<file path="src/rtl/counter_ctrl_if.sv">
// Control/status bundle for counter_ctrl: run controls in, count and status out.
interface counter_ctrl_if #(
   parameter int WIDTH = 4
);
   logic             start;
   logic             pause;
   logic             abort;
   logic [WIDTH-1:0] limit;
   logic             auto_reload;
   logic [WIDTH-1:0] count;
   logic             busy;
   logic             tc;
   logic             done;
   logic [1:0]       state;

   // Controller side: drives the run controls, observes count and status.
   modport master (
      output start, pause, abort, limit, auto_reload,
      input  count, busy, tc, done, state
   );

   // Counter side: receives the run controls, produces count and status.
   modport slave (
      input  start, pause, abort, limit, auto_reload,
      output count, busy, tc, done, state
   );
endinterface

</file>
<file path="src/rtl/counter_ctrl.sv">
// Run-controlled up-counter with a terminal count, optional periodic reload,
// pause and abort. Limit and mode are captured on an accepted start.
module counter_ctrl #(
   parameter int WIDTH = 4
) (
   input  logic         clk,
   input  logic         rst,
   counter_ctrl_if.slave bus
);

   typedef enum logic [1:0] {
      IDLE   = 2'b00,
      RUN    = 2'b01,
      PAUSED = 2'b10,
      DONE   = 2'b11
   } state_t;

   state_t           st;
   logic [WIDTH-1:0] cnt;
   logic [WIDTH-1:0] lim;
   logic             reload;
   logic             tc_r;
   logic             done_r;

   // State, count, latched settings and event pulses; priority rst > abort > start > pause > advance.
   always_ff @(posedge clk) begin
      if (rst) begin
         st     <= IDLE;
         cnt    <= '0;
         lim    <= '0;
         reload <= 1'b0;
         tc_r   <= 1'b0;
         done_r <= 1'b0;
      end else begin
         tc_r   <= 1'b0;
         done_r <= 1'b0;
         if (bus.abort) begin
            st  <= IDLE;
            cnt <= '0;
         end else if (bus.start && (st == IDLE || st == DONE)) begin
            lim    <= bus.limit;
            reload <= bus.auto_reload;
            cnt    <= '0;
            st     <= RUN;
         end else begin
            case (st)
               RUN: begin
                  if (bus.pause) begin
                     st <= PAUSED;
                  end else if (cnt == lim) begin
                     // Terminal count: wrap to zero when periodic, otherwise park at the limit.
                     tc_r <= 1'b1;
                     if (reload) begin
                        cnt <= '0;
                     end else begin
                        done_r <= 1'b1;
                        st     <= DONE;
                     end
                  end else begin
                     cnt <= cnt + WIDTH'(1);
                  end
               end
               PAUSED: begin
                  // Resume edge only changes state; counting restarts on the following edge.
                  if (!bus.pause) begin
                     st <= RUN;
                  end
               end
               IDLE: begin
                  cnt <= '0;
               end
               default: begin
                  st <= DONE;
               end
            endcase
         end
      end
   end

   assign bus.count = cnt;
   assign bus.state = st;
   assign bus.busy  = (st == RUN) || (st == PAUSED);
   assign bus.tc    = tc_r;
   assign bus.done  = done_r;

endmodule
</file>
<file path="src/flat_wrapper.sv">
// flat-port wrapper written by rule: the top's interface ports become plain ports
module counter_ctrl_flat 
#(
   parameter int WIDTH = 4
)
  (clk, rst, bus_start, bus_pause, bus_abort, bus_limit, bus_auto_reload, bus_count, bus_busy, bus_tc, bus_done, bus_state);
  counter_ctrl_if #(.WIDTH(WIDTH)) bus_i ();
  input  logic clk;
  input  logic rst;
  input wire logic [$bits(bus_i.start)-1:0] bus_start;
  input wire logic [$bits(bus_i.pause)-1:0] bus_pause;
  input wire logic [$bits(bus_i.abort)-1:0] bus_abort;
  input wire logic [$bits(bus_i.limit)-1:0] bus_limit;
  input wire logic [$bits(bus_i.auto_reload)-1:0] bus_auto_reload;
  output wire logic [$bits(bus_i.count)-1:0] bus_count;
  output wire logic [$bits(bus_i.busy)-1:0] bus_busy;
  output wire logic [$bits(bus_i.tc)-1:0] bus_tc;
  output wire logic [$bits(bus_i.done)-1:0] bus_done;
  output wire logic [$bits(bus_i.state)-1:0] bus_state;
  assign bus_i.start = bus_start;
  assign bus_i.pause = bus_pause;
  assign bus_i.abort = bus_abort;
  assign bus_i.limit = bus_limit;
  assign bus_i.auto_reload = bus_auto_reload;
  assign bus_count = bus_i.count;
  assign bus_busy = bus_i.busy;
  assign bus_tc = bus_i.tc;
  assign bus_done = bus_i.done;
  assign bus_state = bus_i.state;
  counter_ctrl #(.WIDTH(WIDTH)) u_core (.clk(clk), .rst(rst), .bus(bus_i));
endmodule
</file>
<file path="config.mk">
export PLATFORM = asap7
export DESIGN_NAME = counter_ctrl_flat
export DESIGN_NICKNAME = d
export VERILOG_FILES = /design/src/rtl/counter_ctrl_if.sv /design/src/rtl/counter_ctrl.sv /design/src/flat_wrapper.sv
export SDC_FILE = /design/constraint.sdc
export NUM_CORES = 1
export LEC_CHECK = 0
export ABC_CLOCK_PERIOD_IN_PS = 470
export BUFFER_PORTS_ARGS = -buffer_cell BUFx3_ASAP7_75t_R
export CAP_MARGIN = 20
export CORE_UTILIZATION = 57
export CORNER = BC
export DETAILED_ROUTE_END_ITERATION = 6
export GPL_TIMING_DRIVEN = 0
export PLACE_DENSITY = 0.94
export SETUP_SLACK_MARGIN = 50.0
export SLEW_MARGIN = 0
export SYNTH_ARGS = -nofsm -noshare
export SYNTH_HDL_FRONTEND = slang
export SYNTH_SLANG_ARGS = --single-unit
</file>
<file path="constraint.sdc">
# times in ps, capacitances in fF
create_clock -name clk -period 470 [get_ports clk]
set_clock_uncertainty 10 [all_clocks]
set_input_delay 47 -clock clk [delete_from_list [all_inputs] [get_ports clk]]
set_output_delay 47 -clock clk [all_outputs]
set_load 5 [all_outputs]
</file>
---- Yosys cells after proc, flatten, opt, wreduce, memory -nomap -nowiden ----
Index checks and enable logic that the tools add are counted.
cells by class
  add/sub/neg operators ................... 1
  equal/unequal tests ..................... 13
  muxes and demuxes ....................... 12
  bitwise operators ....................... 4
  reductions and logical operators ........ 13
operators with widths
  cell                                                   count
  two-way mux 4 bit                                      3
  inequality test 3 x 2 -> 1 bit, second input constant  3
  two-way mux 2 bit                                      4
  one-hot mux 4 bit (2 select lines)                     1
  AND reduction 4 bit                                    2
  inequality test 2 bit, second input constant           3
  one-hot mux 2 bit (3 select lines)                     1
  OR reduction 6 bit                                     1
  OR reduction 5 bit                                     1
  adder 4 x 1 -> 4 bit, second input constant            1
  == test 2 bit, second input constant                   2
  == test 4 bit                                          1
  inequality test 4 x 2 -> 1 bit, second input constant  1
  inequality test 4 bit, second input constant           1
  inverter 1 bit                                         4
  two-way mux 1 bit                                      3
  inequality test 3 bit, second input constant           1
  AND reduction 3 bit                                    1
  OR reduction 3 bit                                     1
  == test 2 x 1 -> 1 bit, second input constant          1
  zero test 2 bit                                        1
  logical OR 1 bit                                       2
  AND reduction 2 bit                                    1
  nonzero test 2 bit                                     1
  other kinds (2)                                        2
word-level totals
  register bits ........................... 13
  input port bits ......................... 10
  output and inout port bits .............. 9
  logic and storage cells ................. 50

---- Logic depth before layout (Yosys ltp) ----
Gate-level depths: netlist (run 1).
  depth in word-level cells ............... 5
  gate-level depth with buffers ........... 6
  gate-level depth less buffers ........... 4

---- Least setup slack after synthesis (run 1) ----
No wires, ideal clock.
  kind .................................... register -> register
  from .................................... register u_core.st[1], in the netlist u_core.bus.state[1]
  to ...................................... register u_core.lim[0]
  library setup time ...................... 15.2 ps
  data arrival time ....................... 147.1 ps
  required time ........................... 444.8 ps
  setup slack ............................. 297.7 ps
  stages on the path, launching flop included .. 7
  path buffers ............................ 2
  period minus slack after synthesis ...... 172.3 ps
  cell sequence ........................... DFFHQNx1 -> BUFx6f -> XOR2x1 -> OR3x1 -> BUFx6f -> NAND2x1 -> OA211x2
on the way
  cells in the longest elaborated chain, start to end .. 4
  elaborated cells on any way between the ends .. 5
  those cells by class .................... eq/ne (1); reduce/logical (4)
ends and longest elaborated chain
  item                                                     RTL line            source
  start: declaration                                       counter_ctrl.sv:18  state_t st;
  start signal: assignment                                 counter_ctrl.sv:28  st <= IDLE;
  start signal: assignment                                 counter_ctrl.sv:38  st <= IDLE;
  start signal: assignment                                 counter_ctrl.sv:44  st <= RUN;
  == test 2 bit / zero test 2 bit (equally long branches)  counter_ctrl.sv:40  end else if (bus.start && (st == IDLE || st == DONE)) begin
  logical OR 1 bit *                                       counter_ctrl.sv:40
  logical AND 1 bit *                                      counter_ctrl.sv:40
  AND reduction 2 bit (no source line) *                   n/a
  end signal: assignment                                   counter_ctrl.sv:41  lim <= bus.limit;
  end: declaration                                         counter_ctrl.sv:20  logic [WIDTH-1:0] lim;
Mark *: on every way between the ends. The rest lies on a longest branch, timed or not.
A chain may end at the register's enable or synchronous reset.

---- Final worst setup path (run 1) ----
  from .................................... register u_core.st[1], in the netlist u_core.bus.state[1]
  to ...................................... output bus_busy
on the way
  cells in the longest elaborated chain, start to end .. 2
  elaborated cells on any way between the ends .. 3
  those cells by class .................... eq/ne (2); reduce/logical (1)
ends and longest elaborated chain
  item                                                            RTL line            source
  == test 2 x 1 -> 1 bit / == test 2 bit (equally long branches)  counter_ctrl.sv:82  assign bus.busy = (st == RUN) || (st == PAUSED);
  logical OR 1 bit *                                              counter_ctrl.sv:82
  end: declaration                                                flat_wrapper.sv:16  output wire logic [$bits(bus_i.busy)-1:0] bus_busy;
Marks and branches as above.

==> impl_metrics.ini, run 1 <==
[timing]
period_share_pct = 39.6
min_period_ps = 186
max_slew.worst_pin.slew_ps = 44.6
relSlewSlack_pct = 86.1
finalSetupViolations = 0
fin_tns_setup_ps = 0
hold_slack_ps = 24.0
hold_viol_final = 0
rsz0062_at_grt = false
fmax_mhz = 5370
slew_violations = 0

[worst_setup_path]
cp_max_fo = 7
end_kind = output port
worstSetupPathType = register to output port
crit_path_start_kind = register
worstPathArrival_ps = 129
required_ps = 413

[finish]
syn_to_final_growth_pct = 25.3
layout_common_cells = 18 x BUFx3, 13 x DFFHQNx1, 11 x OA211x2
layout.cells.most_common = BUFx3
layout.nets = 113
drive_gt1_share_pct = 48.0
fill_cells = 91
diodes = 0

[die]
start_util_pct = 61.9
die_area_um2 = 40.4
dieHeight_um = 6.36
io-pin-count = 19
num_rows = 15
die_width_um = 6.36
core_um2 = 17.5

[synthesis]
synth_area_leaders = DFFHQNx1 35%, OA211x2 12%, NAND2x1 8.1%, OA21x2 5.7%, XNOR2x2 4.4%
ys.flop_type = DFFHQNx1
synth.largest_area_cell = DFFHQNx1
synth_area_um2 = 10.8
synth-seq-cells = 13
syn_nets = 90
synth_cells = 80
seq_area_frac_synth_pct = 35.0
avgSynthCellArea_um2 = 0.135
yosysWarningCount = 1
synth_top_area_share_pct = 35.0
yosysUniqueCellTypes = 24
ys_async_sr_fraction_pct = 0

[clock_network]
clk_pin_slew_ps = 19
clockBufferDepth = 2
cts_tree = built
postCtsSetupBuffers = 0
cts_buffers = 3
cts_resized = 0
cts_hold_buf = 0
htreeDepth = 1
clk_latency_ps = 31
cts.sink_count = 13
cts-root-buf = BUFx2

[detailed_routing]
vias_per_cell = 6.23
drc_errors = 0
routedWlPerCell_um = 1.47
first_pass_iters = 2
detail-route-antenna-nets = 0
drt_iter0_drc = 9
num_vias = 822
wl_um = 194

[pwr]
swShare_pct = 27.6
ir_worst_vdd_uv = 2300
power_frac_seq_pct = 50.3
p_leak_uw = 0.00920
clockPowerShare_pct = 28.6
p_switching_uw = 24.4
internal_power_uw = 64.0
power_density_nw_per_um2 = 6520
power_frac_comb_pct = 21.1

[grt]
grt-ovfl-total = 0
grt_pass1_vias = 828
grt_use_total_pct = 6.31
grt_max_degree = 11
grt_first_pass_wirelength_um = 332

[min_path]
hold_path_class = input port to register

[outcome]
run_status = finished clean

[placement]
io_buffers = 18
gp_congestion = 0.486
dp_hpwl_um = 153

[flow_run]
cap_violations = 0
-- registers in the layout, indices dropped and copies added (netlist names) --
signal,cells
u_core.bus.done,1
u_core.bus.state,2
u_core.reload,1
u_core.bus.count,4
u_core.bus.tc,1
u_core.lim,4
-- cells in the mapped netlist, types with 2 or more instances --
| library cell | n |
|---|---|
| OR4x1 | 2 |
| AOI221x1 | 2 |
| NAND2x1 | 10 |
| OA21x2 | 6 |
| BUFx6f | 3 |
| OR3x1 | 4 |
| DFFHQNx1 | 13 |
| XNOR2x2 | 3 |
| OA211x2 | 11 |
| INVx1 | 10 |
| AND3x1 | 3 |
-- metal layers --
layer  track usage (%)  up-vias  wire length, µm
M6                   0        0                0
M7                   0        -                0
M1                   -      323                -
M5                2.95        0                7
M3                13.5       57               99
M4                1.75       11               16
M2                12.3      431               70
-- logic make-up after synthesis --
family	synth area share, %
AOI/OAI and AO/OA	24.2
xor gates and xnor gates	7.67
buffers and inverters	9.69
DFF	35.0
and+or+nand+nor	23.4
-- area by class of cell --
cell class,instances,area (µm²),area share [%]
Multi-Input combinational cell,52,5.99,44.1
Sequential cell,13,3.79,27.9
Timing Repair Buffer,18,1.57,11.6
Tap cell,30,0.875,6.44
Buffer,4,0.554,4.08
Inverter,11,0.496,3.65
Clock buffer,4,0.292,2.15
-- final timing paths --
check	startpoint	endpoint	slack [ps]	depth (start not counted)
worst min-delay path	bus_auto_reload	u_core.reload	24	2
worst max register to register	u_core.bus.count[0]	u_core.bus.count[3]	300	5
worst max-delay path	u_core.bus.state[1]	bus_busy	284	3
worst min register to register	u_core.lim[1]	u_core.lim[1]	48	2
-- critical path: stages (launching register included) --
cell and delay (ps):
DFFHQNx1 39, BUFx6f 18, XOR2x1 21, BUFx3 19
-- stage by stage --
| stage | cell area, µm² | instances | setup slack (ps) | total power [µW] | util [%] |
|---|---|---|---|---|---|
| 2_1_floorplan | 10.8 | 80 | 298 | 59.8 | - |
| 3_3_place_gp | 13.3 | 128 | 299 | 64.3 | 75.9 |
| 5_1_grt | 13.6 | 132 | 280 | 90.2 | 77.6 |
| 3_5_place_dp | 13.3 | 128 | 297 | 64.6 | 75.9 |
| 6_report | 13.6 | 132 | 284 | 88.4 | 77.6 |
| 4_1_cts | 13.6 | 132 | 285 | 88.4 | 77.6 |
-- power by group through the flow --
| stage | combinational [µW] | sequential (µW) | clock (µW) |
|---|---|---|---|
| after floorplan | 13.8 | 46.0 | 0 |
| after global placement | 18.2 | 46.1 | 0 |
| after detailed placement | 18.5 | 46.1 | 0 |
| after CTS | 18.6 | 44.6 | 25.3 |
| after global routing | 19.2 | 44.6 | 26.4 |
| final | 18.6 | 44.5 | 25.3 |
No activity file was read; power rests on OpenSTA's default activity.
==> inputs of run 2 (changes only) <==
- ABC_AREA: unset -> 1
- ABC_CLOCK_PERIOD_IN_PS: 470 -> 160
- CORE_UTILIZATION: 57 -> 49
- PLACE_DENSITY: 0.94 -> 0.86
- clock period: 470 -> 160 ps (I/O delays scaled with it)
==> run 2 against run 1 <==
Net effect: the flow now finishes with violations (setup timing); sequential cell count unchanged; sequential share of layout area decreased by 6.7 points; synthesized cell count increased by 15%; non-clock buffer count increased by 23; final cell count increased by 33%; global-route usage increased by 0.47 points; synthesized area increased by 10%; setup slack got worse by 290 ps; via count increased by 12%; clock power increased to 4.5 times the previous value; sequential power increased to 3.0 times the previous value; routed wire length increased by 30%; largest cell class unchanged; highest routed layer unchanged.
==> impl_metrics.ini, run 2 <==
[clock_network]
clk_pin_slew_ps = 20
cts-root-buf = BUFx2
cts_tree = built
htreeDepth = 1
clk_latency_ps = 32
cts.sink_count = 13
cts_buffers = 3
clockBufferDepth = 2

[timing]
relSlewSlack_pct = 86.9
setup_ws_ps = -9.34
rsz0062_at_grt = true
finalSetupViolations = 12
slew_violations = 0
max_slew.worst_pin.slew_ps = 42.1
hold_viol_final = 0
period_share_pct = 106
fmax_mhz = 5910
min_period_ps = 169

[detailed_routing]
routedWlPerCell_um = 1.45
first_pass_iters = 3
vias_per_cell = 5.26
wl_um = 253
num_vias = 921
drt_iter0_drc = 17
detail-route-antenna-nets = 0
drc_errors = 0

[synthesis]
yosysUniqueCellTypes = 19
synth_top_area_share_pct = 31.7
synth-seq-cells = 13
syn_nets = 102
synth_area_um2 = 12.0
yosysMostFrequentCell = INVx1
avgSynthCellArea_um2 = 0.130
seq_area_frac_synth_pct = 31.7
synth_area_leaders = DFFHQNx1 32%, XOR2x2 9.4%, NAND2x1 8.8%, NOR2x1 7.3%, XNOR2x2 6.7%
ys.flop_type = DFFHQNx1
synth_cells = 92
ys_top_cells_by_count = 14 x INVx1, 13 x DFFHQNx1, 12 x NAND2x1
ys_async_sr_fraction_pct = 0
yosysWarningCount = 1
synth.largest_area_cell = DFFHQNx1

[worst_setup_path]
worstReg2RegEnd = u_core.lim[3]
crit_end = u_core.lim[3]
crit_path_start_kind = register
worstPathArrival_ps = 191
required_ps = 182
worstReg2RegStart = u_core.bus.state[0]
worstSetupStartpoint = u_core.bus.state[0]
cp_max_fo = 10
r2r_cells = 5
reg2reg_setup_slack_ps = -9
end_kind = register
worstSetupPathType = register to register

[finish]
drive_gt1_share_pct = 63.8
diodes = 0
layout.cells.most_common = BUFx3
layout.nets = 152
syn_to_final_growth_pct = 51.9
finish.utilization_pct = 81.4
layout_common_cells = 30 x BUFx3, 10 x NAND2x1, 10 x BUFx2

[pwr]
ir_worst_vdd_uv = 8630
power_density_nw_per_um2 = 18300
p_leak_uw = 0.0141
clockPowerShare_pct = 34.1
swShare_pct = 28.1
power_frac_seq_pct = 39.7
power_frac_comb_pct = 26.2
internal_power_uw = 239
p_switching_uw = 93.8

[die]
num_rows = 17
start_util_pct = 53.6
die_width_um = 6.94
dieHeight_um = 6.94
core_um2 = 22.3
io-pin-count = 19
die_area_um2 = 48.1

[placement]
gp_congestion = 0.498
io_buffers = 18
dp_hpwl_um = 166
place_ws_ps = -13.5

[grt]
grt_first_pass_wirelength_um = 422
grt_max_degree = 11
grt_use_total_pct = 6.78
grt_pass1_vias = 981
grt-ovfl-total = 0

[flow_run]
cap_violations = 0

[min_path]
hold_path_class = input port to register

[outcome]
run_status = complete, but fails checks
violations = setup timing
## run 2: power by group through the flow
stage / registers (µW) / logic, µW / clock network (µW)
after floorplan: 137 / 51.8 / 0
after global placement: 138 / 64.3 / 0
after detailed placement: 138 / 65.3 / 0
after CTS: 132 / 81.9 / 112
after global routing: 133 / 90.2 / 117
final: 132 / 87.2 / 114
## run 2: logic make-up after synthesis
logic type	share of synthesized area [%]
AOI/OAI and AO/OA	17.2
xor gates and xnor gates	16.1
buffers and inverters	6.10
DFF	31.7
and+or+nand+nor	28.9
## run 2: how the worst min path moves through the flow
stage / startpoint / end / slack (ps) / cells past startpoint
4_1_cts: bus_start / u_core.bus.state[0] / -7 / 2
3_3_place_gp: bus_limit[0] / u_core.lim[0] / 28 / 2
6_report: bus_auto_reload / u_core.reload / 4 / 3
3_5_place_dp: bus_limit[2] / u_core.lim[2] / 28 / 2
2_1_floorplan: bus_start / u_core.bus.state[0] / 17 / 1
5_1_grt: bus_limit[0] / u_core.lim[0] / 3 / 3
## run 2: layout make-up
class	count	area, µm²
clock buffer	4	0.452
fill	98	4.14
inverter	16	0.904
multi-input combinational	63	7.67
sequential	13	3.85
tap	34	0.991
timing repair buffer	45	4.30
## run 2: repair_timing
action	4_1_cts	5_1_grt
setup endpoints to repair	22	22
resized for setup	24	7
hold buffers	6	1
endpoints found under the hold margin	7	1
setup buffers	15	5
pin swaps	4	6
## run 2: stage by stage
stage	hold slack (ps)	area, µm²	total power (µW)	setup TNS (ps)	cells
detailed placement	27.8	14.6	203	-118	144
global route	2.57	18.2	340	-118	175
floorplan	17.1	12.0	189	-108	92
global placement	27.6	14.6	202	-94.4	144
finish	3.76	18.2	333	-67.3	175
CTS	-6.92	17.5	327	-46.4	169
## run 2: metal layers
layer,vias up,wire [µm],GRT usage [%]
M4,15,16,2.63
M2,482,93,13.3
M6,0,0,0
M3,38,134,14.4
M5,0,9,2.60
M7,-,0,0
M1,386,-,-
## run 2: critical path: stages (launching register included)
cell and delay, ps:
DFFHQNx2 52, XOR2x2 33, NOR2x2 12, NAND2x2 22, NAND2x1 11, OA211x2 28
==> inputs of run 3 (changes only) <==
- CORE_MARGIN: unset -> 2.5
- CORE_UTILIZATION: 49 -> 40
- PLACE_DENSITY: 0.86 -> 0.75
==> run 3 against run 2 <==
Net effect: the flow still finishes with violations (setup timing); hold slack worse by 0.66 ps; register-to-register slack better by 8 ps; total power is 0.54% higher; highest routed layer unchanged; cell area is 1.5% higher; critical path type unchanged.
==> impl_metrics.ini, run 3 (synthesis results as in run 2) <==
[min_path]
min_from = bus_auto_reload
min_path_cells = 3
hold_path_class = input port to register
min_to = u_core.reload

[worst_setup_path]
worstSetupPathType = register to register
worstReg2RegEnd = u_core.bus.state[1]
r2r_cells = 6
required_ps = 181
crit_path_start_kind = register
end_kind = register
worstPathArrival_ps = 183
worstReg2RegStart = u_core.lim[0]
cp_max_fo = 4
reg2reg_setup_slack_ps = -2

[pwr]
power_density_nw_per_um2 = 18200
ir_worst_vdd_uv = 8620
p_leak_uw = 0.0139

[die]
start_util_pct = 43.2
core_um2 = 27.7
die_area_um2 = 110
num_rows = 19
io-pin-count = 19
die_width_um = 10.5
dieHeight_um = 10.5

[finish]
drive_gt1_share_pct = 62.3
layout_common_cells = 38 x BUFx3, 11 x NAND2x1, 11 x DFFHQNx1
layout.nets = 157
diodes = 0
layout.cells.most_common = BUFx3
syn_to_final_growth_pct = 54.3

[detailed_routing]
routedWlPerCell_um = 1.43
detail-route-antenna-nets = 0
first_pass_iters = 2
wl_um = 264
drc_errors = 0
drt_iter0_drc = 9
drt-m2-wl_um = 98
top_layer = M5
wl_m4_um = 29
num_vias = 912
wl_m3_um = 126
vias_per_cell = 4.96

[timing]
fmax_mhz = 6180
hold_slack_ps = 3.10
min_period_ps = 162
rsz0062_at_grt = true
max_slew.worst_pin.slew_ps = 41.9
setup_ws_ps = -1.80
hold_viol_final = 0
fin_tns_setup_ps = -3.70
period_share_pct = 101
slew_violations = 0
finalSetupViolations = 3
relSlewSlack_pct = 86.9

[clock_network]
clk_latency_ps = 32
cts_buffers = 3
cts-root-buf = BUFx2
clk_pin_slew_ps = 20
cts.sink_count = 13
htreeDepth = 1
clockBufferDepth = 2
cts_tree = built

[grt]
grt_max_degree = 9
grt_use_total_pct = 3.03
grt_first_pass_wirelength_um = 432
grt_pass1_vias = 945
grt-ovfl-total = 0

[placement]
gp_congestion = 0.474
io_buffers = 18
dp_hpwl_um = 190

[outcome]
violations = setup timing
run_status = complete, but fails checks

[flow_run]
cap_violations = 0
[run 3: power by group]
part	internal [µW]	leakage, µW	total, µW	switching [µW]
Sequential	127	0.00222	132	4.78
Combinational	47.2	0.0114	90.3	43.2
Clock	67.3	0.000359	113	45.4
[run 3: layout make-up]
class | count | area [µm²]
repair buffers | 49 | 4.42
inverters | 16 | 0.889
multi-input cells | 64 | 7.76
fillers | 149 | 9.26
clock buffers | 4 | 0.452
well taps | 38 | 1.11
flip-flops and latches | 13 | 3.82
[run 3: through the flow]
step | util, % | instance area [µm²] | worst slack, ps | total power [µW] | std cells
after CTS | 64.5 | 17.9 | -3.85 | 330 | 178
after global routing | 66.6 | 18.4 | -6.40 | 344 | 184
after floorplan | - | 12.0 | -16.9 | 189 | 92
after detailed placement | 53.2 | 14.7 | -12.7 | 203 | 148
after global placement | 53.2 | 14.7 | -12.2 | 202 | 148
final | 66.6 | 18.4 | -1.80 | 335 | 184
[run 3: what timing repair did]
action / 4_1_cts / 5_1_grt
hold endpoints to repair: 7 / 1
setup buffers: 19 / 5
endpoints found under the setup margin: 22 / 22
hold buffers: 6 / 1
resized for setup: 21 / 1
pin swaps: 11 / 7
cloned: 1 / 0
[run 3: metal layers]
layer	vias to the layer above	global-route usage, %
M6	0	0
M1	397	-
M3	35	5.90
M7	-	0
M4	9	2.25
M5	0	0.955
M2	471	5.71
[run 3: how the worst max path moves through the flow]
| stage | from | endpoint | slack, ps |
|---|---|---|---|
| 5_1_grt | u_core.lim[0] | u_core.bus.state[1] | -6 |
| 3_3_place_gp | u_core.bus.state[0] | u_core.bus.done | -12 |
| 4_1_cts | u_core.bus.state[0] | u_core.bus.done | -4 |
| 2_1_floorplan | u_core.bus.state[0] | u_core.bus.done | -17 |
| 3_5_place_dp | u_core.bus.count[2] | u_core.bus.state[1] | -13 |
| 6_report | u_core.lim[0] | u_core.bus.state[1] | -2 |
[run 3: worst max-delay path: stages (launching register included)]
cell and delay (ps):
DFFHQNx1 47, XNOR2x2 30, NAND2x2 12, NOR2x2 11, AOI21x1 20, NOR2x1 11
OA21x2 18
